`config.mk`:
```
export PLATFORM = ihp-sg13g2
export DESIGN_NAME = uart_prog_loader
export DESIGN_NICKNAME = d
export VERILOG_FILES = /design/src/rtl/uart_prog_loader.sv
export SDC_FILE = /design/constraint.sdc
export NUM_CORES = 1
export LEC_CHECK = 0
export BUFFER_PORTS_ARGS = -buffer_cell sg13g2_buf_1
export CELL_PAD_IN_SITES_DETAIL_PLACEMENT = 0
export CELL_PAD_IN_SITES_GLOBAL_PLACEMENT = 1
export CORE_MARGIN = 17
export CORE_UTILIZATION = 45
export CTS_BUF_LIST = sg13g2_buf_8 sg13g2_buf_16
export DETAILED_ROUTE_END_ITERATION = 8
export PLACE_DENSITY_LB_ADDON = 0.05
export SETUP_SLACK_MARGIN = 0.1
export SLEW_MARGIN = 20
export SYNTH_ARGS = -nofsm -noshare
export SYNTH_HDL_FRONTEND = slang
export SYNTH_SLANG_ARGS = --single-unit
export TNS_END_PERCENT = 5
```
`constraint.sdc`:
```
create_clock -name clock -period 1.6 [get_ports clock]
set_input_delay 0.08 -clock clock [delete_from_list [all_inputs] [get_ports clock]]
set_output_delay 0.08 -clock clock [all_outputs]
set_load 0.1 [all_outputs]
```
`src/rtl/uart_prog_loader.sv`:
```
// UART programmer byte-stream loader: parses SYNC/target/count framing and emits
// little-endian 32-bit word writes on the upg_* port, flagging completion or abort.
module uart_prog_loader #(
    parameter logic [7:0]  SYNC_BYTE      = 8'hA5,
    parameter int unsigned ADDR_W         = 14,
    parameter int unsigned TIMEOUT_CYCLES = 100000
) (
    input  logic              clock,
    input  logic              reset_n,
    input  logic [7:0]        rx_data,
    input  logic              rx_valid,
    output logic              upg_wen,
    output logic [ADDR_W:0]   upg_adr,
    output logic [31:0]       upg_dat,
    output logic              upg_done,
    output logic              busy,
    output logic              err
);

    typedef enum logic [2:0] {
        S_IDLE, S_TGT, S_CNT_LO, S_CNT_HI, S_DATA, S_DONE, S_ERR
    } state_t;

    localparam logic [31:0] MAX_WORDS = 32'd1 << ADDR_W;

    state_t            state_q;
    logic              target_q;
    logic [15:0]       cnt_q;
    logic [15:0]       word_idx_q;
    logic [1:0]        byte_idx_q;
    logic [23:0]       buf_q;
    logic [31:0]       idle_q;
    logic              wen_q;
    logic [ADDR_W:0]   adr_q;
    logic [31:0]       dat_q;
    logic              done_q;
    logic              busy_q;
    logic              err_q;

    logic [15:0]       cnt_d;
    logic [31:0]       idle_d;
    logic              timeout_d;
    logic              last_write_d;

    always_comb begin
        cnt_d        = {rx_data, cnt_q[7:0]};
        idle_d       = idle_q + 32'd1;
        timeout_d    = (idle_d >= 32'(TIMEOUT_CYCLES));
        // word_idx has already advanced past the final word during its write cycle
        last_write_d = (state_q == S_DATA) && wen_q && (word_idx_q == cnt_q);
    end

    always_ff @(posedge clock or negedge reset_n) begin
        if (!reset_n) begin
            state_q    <= S_IDLE;
            target_q   <= 1'b0;
            cnt_q      <= '0;
            word_idx_q <= '0;
            byte_idx_q <= '0;
            buf_q      <= '0;
            idle_q     <= '0;
            wen_q      <= 1'b0;
            adr_q      <= '0;
            dat_q      <= '0;
            done_q     <= 1'b0;
            busy_q     <= 1'b0;
            err_q      <= 1'b0;
        end else begin
            wen_q <= 1'b0;
            case (state_q)
                S_IDLE, S_DONE, S_ERR: begin
                    if (rx_valid && rx_data == SYNC_BYTE) begin
                        state_q <= S_TGT;
                        busy_q  <= 1'b1;
                        done_q  <= 1'b0;
                        err_q   <= 1'b0;
                        idle_q  <= '0;
                    end
                end
                default: begin
                    if (last_write_d) begin
                        state_q <= S_DONE;
                        busy_q  <= 1'b0;
                        done_q  <= 1'b1;
                    end else if (!rx_valid) begin
                        idle_q <= idle_d;
                        if (timeout_d) begin
                            state_q <= S_ERR;
                            busy_q  <= 1'b0;
                            err_q   <= 1'b1;
                        end
                    end else begin
                        idle_q <= '0;
                        case (state_q)
                            S_TGT: begin
                                if (rx_data[7:1] == 7'd0) begin
                                    target_q <= rx_data[0];
                                    state_q  <= S_CNT_LO;
                                end else begin
                                    state_q <= S_ERR;
                                    busy_q  <= 1'b0;
                                    err_q   <= 1'b1;
                                end
                            end
                            S_CNT_LO: begin
                                cnt_q[7:0] <= rx_data;
                                state_q    <= S_CNT_HI;
                            end
                            S_CNT_HI: begin
                                cnt_q[15:8] <= rx_data;
                                if (cnt_d == 16'd0) begin
                                    state_q <= S_DONE;
                                    busy_q  <= 1'b0;
                                    done_q  <= 1'b1;
                                end else if ({16'd0, cnt_d} > MAX_WORDS) begin
                                    state_q <= S_ERR;
                                    busy_q  <= 1'b0;
                                    err_q   <= 1'b1;
                                end else begin
                                    state_q    <= S_DATA;
                                    word_idx_q <= '0;
                                    byte_idx_q <= '0;
                                end
                            end
                            S_DATA: begin
                                byte_idx_q <= byte_idx_q + 2'd1;
                                case (byte_idx_q)
                                    2'd0: buf_q[7:0]   <= rx_data;
                                    2'd1: buf_q[15:8]  <= rx_data;
                                    2'd2: buf_q[23:16] <= rx_data;
                                    default: begin
                                        wen_q      <= 1'b1;
                                        adr_q      <= {target_q, word_idx_q[ADDR_W-1:0]};
                                        dat_q      <= {rx_data, buf_q};
                                        word_idx_q <= word_idx_q + 16'd1;
                                    end
                                endcase
                            end
                            default: ;
                        endcase
                    end
                end
            endcase
        end
    end

    assign upg_wen  = wen_q;
    assign upg_adr  = adr_q;
    assign upg_dat  = dat_q;
    assign upg_done = done_q;
    assign busy     = busy_q;
    assign err      = err_q;

endmodule
```
# Word level (Yosys, flattened, before mapping)
# Index checks and enable logic that the tools add are counted.
[op_classes]
n_addsub = 3
n_lt_le_gt_ge = 2
eq_ne = 23
mux = 48
bitwise_logic = 3
n_reduce_logical = 29
[ops]
columns = ["cell", "count"]
rows = [
  ["2-to-1 mux 32 bit", 4],
  ["2-to-1 mux 16 bit", 3],
  ["adder 32 x 1 -> 32 bit (second input constant)", 1],
  ["greater-or-equal comparator 32 x 17 -> 1 bit (second input constant)", 1],
  ["one-hot mux 16 bit (2 select lines)", 1],
  ["AND reduction 5 bit", 6],
  ["2-to-1 mux 1 bit", 26],
  ["2-to-1 mux 3 bit", 6],
  ["adder 16 x 1 -> 16 bit (second input constant)", 1],
  ["== test 16 bit", 1],
  ["> comparator 16 x 15 -> 1 bit (second input constant)", 1],
  ["zero test 16 bit", 1],
  ["AND reduction 7 bit", 2],
  ["AND reduction 4 bit", 3],
  ["nonzero test 3 bit", 4],
  ["== test 3 bit (second input constant)", 3],
  ["one-hot mux 3 bit (3 select lines)", 1],
  ["== test 8 bit (second input constant)", 1],
  ["2-to-1 mux 2 bit", 4],
  ["!= test 2 bit (second input constant)", 4],
  ["!= test 4 x 3 -> 1 bit (second input constant)", 2],
  ["zero test 7 bit", 1],
  ["== test 3 x 2 -> 1 bit (second input constant)", 2],
  ["!= test 6 x 1 -> 1 bit (second input constant)", 1],
  ["other kinds (22)", 28],
]
[word_totals]
reg_bits = 145
input_bits = 11
out_inout_bits = 51
word_cells = 124

# Logic depth before layout (Yosys ltp)
# Gate-level depths: netlist of the first run.
[depth]
depth_word = 7
mapped_depth = 13
mapped_depth_nobuf = 8

# Worst setup path after synthesis of the first run
# Ideal clock, no wire load.
[synth_timing]
path_type = "register to register"
from = "register idle_q[0]"
to = "register busy_q, in the netlist busy"
arrival_time_ns = 1.509
required_time_ns = 1.474
setup_slack_ns = -0.035
path_stages_with_launch = 11
n_path_buf = 2
cell_sequence = "dfrbpq_1 > buf_16 > and4_1 > buf_8 > nand4_1 > nor4_2 > nand3_1 > a221oi_1 > nand2_2 > nand2_2 > mux2_1"
[synth_via]
elab_chain_len = 4
[synth_lines]
columns = ["item", "line_no", "source"]
rows = [
  ["from (decl)", "32", "logic [31:0] idle_q;"],
  ["from (signal assigned)", "86", "idle_q <= idle_d;"],
  ["adder 32 x 1 -> 32 bit", "47", "idle_d = idle_q + 32'd1;"],
  ["greater-or-equal comparator 32 x 17 -> 1 bit", "48", "timeout_d = (idle_d >= 32'(TIMEOUT_CYCLES));"],
  ["nonzero test 4 bit (no line)", "n/a", ""],
  ["AND reduction 5 bit (no line)", "n/a", ""],
  ["to (signal assigned)", "66", "busy_q <= 1'b0;"],
  ["to (signal assigned)", "74", "busy_q <= 1'b1;"],
  ["to (signal assigned)", "83", "busy_q <= 1'b0;"],
  ["to (decl)", "37", "logic busy_q;"],
]
# No other way between the ends.
# A chain may end at the register's enable or synchronous reset.

# Worst setup path after layout of the first run
[layout_timing]
from = "register cnt_q[1]"
to = "register word_idx_q[9]"
[layout_via]
elab_chain_len = 4
elab_cells_between_ends = 8
cone_classes = "order compare: 1; eq/ne: 3; bitwise: 1; reduce/logical: 3"
[layout_lines]
columns = ["item", "line_no", "source"]
rows = [
  ["from (decl)", "28", "logic [15:0] cnt_q;"],
  ["from (signal assigned)", "106", "cnt_q[7:0] <= rx_data;"],
  ["branches (longest 3 deep; another with > comparator 16 x 15 -> 1 bit)", "n/a", ""],
  ["AND reduction 7 bit (no line) *", "n/a", ""],
  ["to (signal assigned)", "135", "word_idx_q <= word_idx_q + 16'd1;"],
  ["to (decl)", "29", "logic [15:0] word_idx_q;"],
]
# Mark *: on every way between the ends.

==> results of run 1 <==
==> flip-flops by register name, indices dropped and copies added (netlist names) <==
signal and count:
upg_adr 15, target_q 1, cnt_q 16, state_q 3, word_idx_q 16, upg_wen 1, buf_q 24, upg_dat 32
upg_done 1, err 1, byte_idx_q 2, idle_q 32, busy 1
==> cells by family after synthesis <==
group	Yosys count	share of synthesized area, %
AND/OR/NAND/NOR	205	15.1
buffers and inverters	66	5.60
multiplexers	89	12.5
AO/OA/AOI/OAI	105	7.66
flip-flops	145	55.1
XOR/XNOR	35	3.94
==> repair_timing <==
action                                  in CTS  in global routing
pin swaps                                    6                 15
resized for setup                            8                 22
setup buffers                                6                 12
endpoints found under the setup margin     100                120
==> layout make-up <==
cell class              count  area [um2]  share of cell area [%]
clock inverters            15        81.6                   0.519
multi-input cells         434        5110                    32.4
inverters                  11        65.3                   0.415
repair buffers            212        1860                    11.8
clock buffers              49        1500                    9.56
flip-flops and latches    145        7120                    45.3
==> where the power goes <==
part / switching [mW] / total (mW) / internal (mW)
Combinational: 1.18 / 1.93 / 0.747
Sequential: 0.204 / 5.84 / 5.63
Clock: 1.29 / 4.28 / 2.99
==> worst register-to-register path: stages, from the launching register on <==
cell,delay [ps]
dfrbpq_2,200
nor4_2,170
nand3_1,150
nor4_2,170
nor3_2,100
buf_4,90
nor4_2,110
buf_2,120
nand3_1,100
xor2_1,120
nor2_1,70
==> metrics by stage <==
| step | setup WS [ps] | setup TNS (ps) | cell area (um2) | hold slack, ps | util [%] |
|---|---|---|---|---|---|
| after floorplan | 32.4 | 0 | 13000 | 177 | - |
| after global placement | -3.89 | -3.89 | 13900 | 293 | 49.6 |
| after detailed placement | -8.79 | -14.1 | 13900 | 296 | 49.6 |
| after CTS | 42.3 | 0 | 15600 | 58.9 | 55.6 |
| after global routing | -40.8 | -508 | 15700 | 72.6 | 56.2 |
| final | 70.0 | 0 | 15700 | 78.2 | 56.2 |
==> layout by cell type (no fill, tap or decap), drive strengths merged <==
cell | Yosys | routed
a21o | 4 | 4
a21oi | 21 | 21
a221oi | 1 | 1
a22oi | 2 | 2
and2 | 11 | 11
and3 | 3 | 3
and4 | 8 | 8
buf | 55 | 261
dfrbpq | 145 | 145
inv | 11 | 26
mux2 | 89 | 89
nand2 | 44 | 44
nand2b | 12 | 12
nand3 | 26 | 26
nand3b | 3 | 3
nand4 | 15 | 15
nor2 | 44 | 44
nor2b | 3 | 3
nor3 | 13 | 13
nor4 | 13 | 13
o21ai | 77 | 77
or2 | 4 | 4
or3 | 5 | 5
or4 | 1 | 1
xnor2 | 18 | 18
xor2 | 17 | 17
==> synth_stat cells <==
master | instances | area (um2)
a21o_1 | 4 | 50.8
a21oi_1 | 19 | 172
a21oi_2 | 2 | 29.0
a221oi_1 | 1 | 14.5
a22oi_1 | 2 | 21.7
and2_1 | 11 | 99.8
and3_1 | 3 | 38.1
and4_1 | 5 | 72.6
and4_2 | 3 | 49.0
buf_1 | 15 | 109
buf_16 | 1 | 45.4
buf_2 | 21 | 191
buf_4 | 12 | 174
buf_8 | 6 | 142
dfrbpq_1 | 145 | 7100
inv_1 | 10 | 54.4
inv_2 | 1 | 7.26
mux2_1 | 89 | 1610
nand2_1 | 41 | 298
nand2_2 | 3 | 32.7
nand2b_1 | 11 | 99.8
nand2b_2 | 1 | 14.5
nand3_1 | 26 | 236
nand3b_1 | 3 | 38.1
nand4_1 | 15 | 163
nor2_1 | 43 | 312
nor2_2 | 1 | 10.9
nor2b_1 | 3 | 27.2
nor3_1 | 9 | 81.6
nor3_2 | 4 | 65.3
nor4_1 | 8 | 87.1
nor4_2 | 5 | 109
o21ai_1 | 77 | 699
or2_1 | 4 | 36.3
or3_1 | 5 | 63.5
or4_1 | 1 | 14.5
xnor2_1 | 18 | 261
xor2_1 | 17 | 247
==> routing by layer <==
metal | vias to the layer above | global-route usage (%) | part of all wire, % | wire length, um
Metal4 | 0 | 0 | 1.8 | 441
Metal2 | 2454 | 20.5 | 56 | 13600
Metal3 | 89 | 12.0 | 42 | 10300
Metal1 | 2802 | - | - | -
Metal5 | - | 0 | 0 | 0
==> worst paths after layout <==
kind | endpoint | cells after the start | slack [ps] | start
min in group asynchronous | word_idx_q[3] | 2 | 150 | reset_n
worst min register to register | upg_dat[30] | 2 | 300 | upg_dat[30]
max in group asynchronous | buf_q[15] | 4 | 1010 | reset_n
worst max-delay path | word_idx_q[9] | 10 | 70 | cnt_q[1]
worst min-delay path | cnt_q[14] | 3 | 80 | rx_data[6]
worst max register to register | word_idx_q[9] | 10 | 70 | cnt_q[1]
==> impl_metrics.env, run 1 <==
export IMPL_fmax_mhz=654
export IMPL_drt_iter0_drc=217
export IMPL_drv_fanout=1
export IMPL_die_w_um=203
export IMPL_slew_headroom_pct=82.7
export IMPL_ys_seq_area_share_pct=55.1
export IMPL_max_stage_delay_ps=200
export IMPL_grt_pass1_wl_um=37600
export IMPL_first_global_vias=5571
export IMPL_yosys_warnings=1
export IMPL_drc=0
export IMPL_path_delay_family="simple AND/OR/NAND/NOR gates"
export IMPL_synth_cell_types=38
export IMPL_die_area_mm2=0.0413
export IMPL_fin_skew_ps=6.89
export IMPL_numClockSinks=145
export IMPL_drive_gt1_share_pct=15.0
export IMPL_setup_worst_path_class="flip-flop to flip-flop"
export IMPL_syn_area_per_cell_um2=20.0
export IMPL_nNetsFinal=864
export IMPL_place_gp_congestion=0.465
export IMPL_ctsHtreeMaxLevel=5
export IMPL_grt_overflow=0
export IMPL_portBuffers=61
export IMPL_fin_cells=866
export IMPL_place_inst=784
export IMPL_rsz0062_at_grt="yes"
export IMPL_cts_tree="built"
export IMPL_powerDensity_mw_per_mm2=765
export IMPL_io_pins=62
export IMPL_coreArea_mm2=0.0280
export IMPL_finalWirelength_um=24300
export IMPL_synth_cell_area_mm2=0.0129
export IMPL_vias_per_cell=6.17
export IMPL_die_h_um=203
export IMPL_final_max_slew_violation_count=0
export IMPL_setup_viol=0
export IMPL_syn_nets=656
export IMPL_path_cells="nor4_2 > nand3_1 > nor4_2 > nor3_2 > buf_4 > nor4_2 > buf_2 > nand3_1 > xor2_1 > nor2_1"
export IMPL_vias=5345
export IMPL_dp_hpwl_um=18300
export IMPL_grt_util_all_layers_pct=7.88
export IMPL_outcome="finished, violations left"
export IMPL_arrival_ps=1770
export IMPL_cts_root_buf="buf_8"
export IMPL_worst_pin_slew_ps=434
export IMPL_ys_ff_latch=145
export IMPL_fillCellCount=1493
export IMPL_layout_min_cycle_time_ps=1530
export IMPL_start_kind="flip-flop"
export IMPL_power_mw=12.0
export IMPL_start_util_pct=46.0
export IMPL_critPathMaxFanout=3
export IMPL_holdBufCountCts=0
export IMPL_row_count=44
export IMPL_crit_top_cell="nor4_2"
export IMPL_area_delta_synth_final_pct=22.1
export IMPL_clockBufferDepth=3
export IMPL_drt_pass1_iter_count=4
export IMPL_grt_max_degree=17
export IMPL_cts_buffers=49
export IMPL_path_clk_slew_ps=30
export IMPL_vdd_drop_max_uv=21600
export IMPL_crit_slowest_cell="dfrbpq_2"
export IMPL_taps=0
export IMPL_postRouteAntennaNets=0
export IMPL_diodes=0
export IMPL_antenna_found_initial=0
export IMPL_crit_buf_inv=2
export IMPL_violations="max-fanout violations"
export IMPL_wl_per_cell_um=28.0
export IMPL_hold_violations=0
export IMPL_cap_violations=0
export IMPL_end_kind="flip-flop"
export IMPL_min_period_over_period_pct=95.6
export IMPL_crit_required_ps=1840
export IMPL_hold_path_class="primary input to flip-flop"
export IMPL_p_leak_nw=875
export IMPL_syn_inst=645
export IMPL_insertion_delay_ps=370
No activity file was read; power rests on OpenSTA's default activity.
==> inputs of run 2 (changes only) <==
--- a/config.mk
+++ b/config.mk
@@ -8,13 +8,15 @@
 export BUFFER_PORTS_ARGS = -buffer_cell sg13g2_buf_1
 export CELL_PAD_IN_SITES_DETAIL_PLACEMENT = 0
 export CELL_PAD_IN_SITES_GLOBAL_PLACEMENT = 1
+export CORE_ASPECT_RATIO = 1.4
 export CORE_MARGIN = 17
 export CORE_UTILIZATION = 45
 export CTS_BUF_LIST = sg13g2_buf_8 sg13g2_buf_16
 export DETAILED_ROUTE_END_ITERATION = 8
 export PLACE_DENSITY_LB_ADDON = 0.05
 export SETUP_SLACK_MARGIN = 0.1
-export SLEW_MARGIN = 20
+export SKIP_CTS_REPAIR_TIMING = 1
+export SLEW_MARGIN = 40
 export SYNTH_ARGS = -nofsm -noshare
 export SYNTH_HDL_FRONTEND = slang
 export SYNTH_SLANG_ARGS = --single-unit
==> impl_metrics.env, run 2 (synthesis results as in run 1) <==
export IMPL_drc=0
export IMPL_cts_buffers=49
export IMPL_clockBufferDepth=3
export IMPL_cts_root_buf="buf_8"
export IMPL_rr_worst_depth=10
export IMPL_violations="max-fanout violations, negative setup slack"
export IMPL_final_max_slew_violation_count=0
export IMPL_postRouteAntennaNets=0
export IMPL_start_util_pct=46.0
export IMPL_grt_max_degree=17
export IMPL_hold_violations=0
export IMPL_path_delay_family="simple AND/OR/NAND/NOR gates"
export IMPL_slew_headroom_pct=82.8
export IMPL_dp_slack_ps=-164
export IMPL_cts_tree="built"
export IMPL_cap_violations=0
export IMPL_rsz0062_at_grt="yes"
export IMPL_power_mw=12.2
export IMPL_insertion_delay_ps=370
export IMPL_end_kind="flip-flop"
export IMPL_setup_worst_path_class="flip-flop to flip-flop"
export IMPL_place_gp_congestion=0.447
export IMPL_final_common_cell="buf_1"
export IMPL_finalWirelength_um=26400
export IMPL_drt_pass1_iter_count=4
export IMPL_fmax_mhz=610
export IMPL_hold_path_class="primary input to flip-flop"
export IMPL_area_delta_synth_final_pct=24.3
export IMPL_first_global_vias=5763
export IMPL_io_pins=62
export IMPL_coreArea_mm2=0.0280
export IMPL_arrival_ps=1880
export IMPL_vias=5590
export IMPL_vdd_drop_max_uv=15200
export IMPL_portBuffers=61
export IMPL_dp_hpwl_um=19800
export IMPL_start_kind="flip-flop"
export IMPL_setup_viol=5
export IMPL_wl_per_cell_um=29.6
export IMPL_max_stage_delay_ps=210
export IMPL_p_leak_nw=865
export IMPL_path_clk_slew_ps=30
export IMPL_path_cells="and4_2 > nand4_1 > buf_2 > nor4_2 > nand3_1 > a221oi_1 > buf_2 > nand2_2 > nand2_2 > mux2_1"
export IMPL_fin_ws_ps=-40.2
export IMPL_ctsHtreeMaxLevel=5
export IMPL_taps=0
export IMPL_cp_num_cells=10
export IMPL_hold_path_depth=2
export IMPL_outcome="finished, violations left"
export IMPL_grt_util_all_layers_pct=8.75
export IMPL_nNetsFinal=890
export IMPL_drt_iter0_drc=301
export IMPL_grt_overflow=0
export IMPL_layout_min_cycle_time_ps=1640
export IMPL_die_w_um=177
export IMPL_fin_skew_ps=12.8
export IMPL_die_h_um=234
export IMPL_row_count=52
export IMPL_grt_pass1_wl_um=41000
export IMPL_crit_required_ps=1840
export IMPL_crit_slowest_cell="and4_2"
export IMPL_drive_gt1_share_pct=16.3
export IMPL_worst_pin_slew_ps=431
export IMPL_vias_per_cell=6.27
export IMPL_powerDensity_mw_per_mm2=759
export IMPL_diodes=0
export IMPL_layout_common_cells="buf_1 (187), dfrbpq_1 (134), mux2_1 (88)"
export IMPL_critPathMaxFanout=3
export IMPL_die_area_mm2=0.0415
export IMPL_min_period_over_period_pct=103
export IMPL_drv_fanout=1
export IMPL_numClockSinks=145
export IMPL_crit_buf_inv=2
export IMPL_antenna_found_initial=0
-- run 2: cell count changes in the layout (fill, tap and decap cells not counted), sizes merged --
| cell | change |
|---|---|
| buf | +26 |
-- run 2: power breakdown --
group	switching [mW]	total [mW]	internal (mW)
Sequential	0.209	5.84	5.63
Clock	1.35	4.34	2.99
Combinational	1.23	1.98	0.749
-- run 2: stage by stage --
stage | setup TNS, ps | utilization (%) | instances | cell area (um2) | hold WS (ps)
after floorplan | 0 | - | 645 | 13000 | 177
after global placement | -2150 | 50.4 | 820 | 14100 | 277
after detailed placement | -2010 | 50.4 | 821 | 14100 | 288
after CTS | -2520 | 56.1 | 885 | 15700 | 7.61
after global routing | -1990 | 57.1 | 892 | 16000 | 22.4
final | -105 | 57.1 | 892 | 16000 | 19.2
-- run 2: area by class of cell --
cell class              instances  area, um2
flip-flops and latches        145       7120
clock inverters                15       81.6
fillers                      1457      12000
multi-input cells             434       5140
repair buffers                238       2100
clock buffers                  49       1500
inverters                      11       65.3
-- run 2: path summary, 6_finish.rpt --
path	startpoint	end	slack [ps]
max reg2reg	idle_q[2]	busy	-40
min	rx_data[2]	cnt_q[2]	20
min reg2reg	upg_done	upg_done	300
max in group asynchronous	reset_n	word_idx_q[0]	830
max	idle_q[2]	busy	-40
min in group asynchronous	reset_n	idle_q[2]	260
-- run 2: routing by layer --
| layer | routed length [um] | GRT usage, % | vias to the layer above | part of all wire (%) |
|---|---|---|---|---|
| Metal4 | 768 | 0 | 0 | 2.9 |
| Metal5 | 0 | 0 | - | 0 |
| Metal2 | 15600 | 24.6 | 2618 | 59 |
| Metal3 | 10100 | 11.8 | 125 | 38 |
| Metal1 | - | - | 2847 | - |
-- run 2: worst reg2reg max path, delay by kind of cell (launching register included) --
| kind | cells | stage delay (ps) |
|---|---|---|
| muxes | 1 | 160 |
| and+or+nand+nor | 6 | 740 |
| DFF | 1 | 180 |
| buffers and inverters | 2 | 260 |
| AOI/OAI and AO/OA | 1 | 180 |
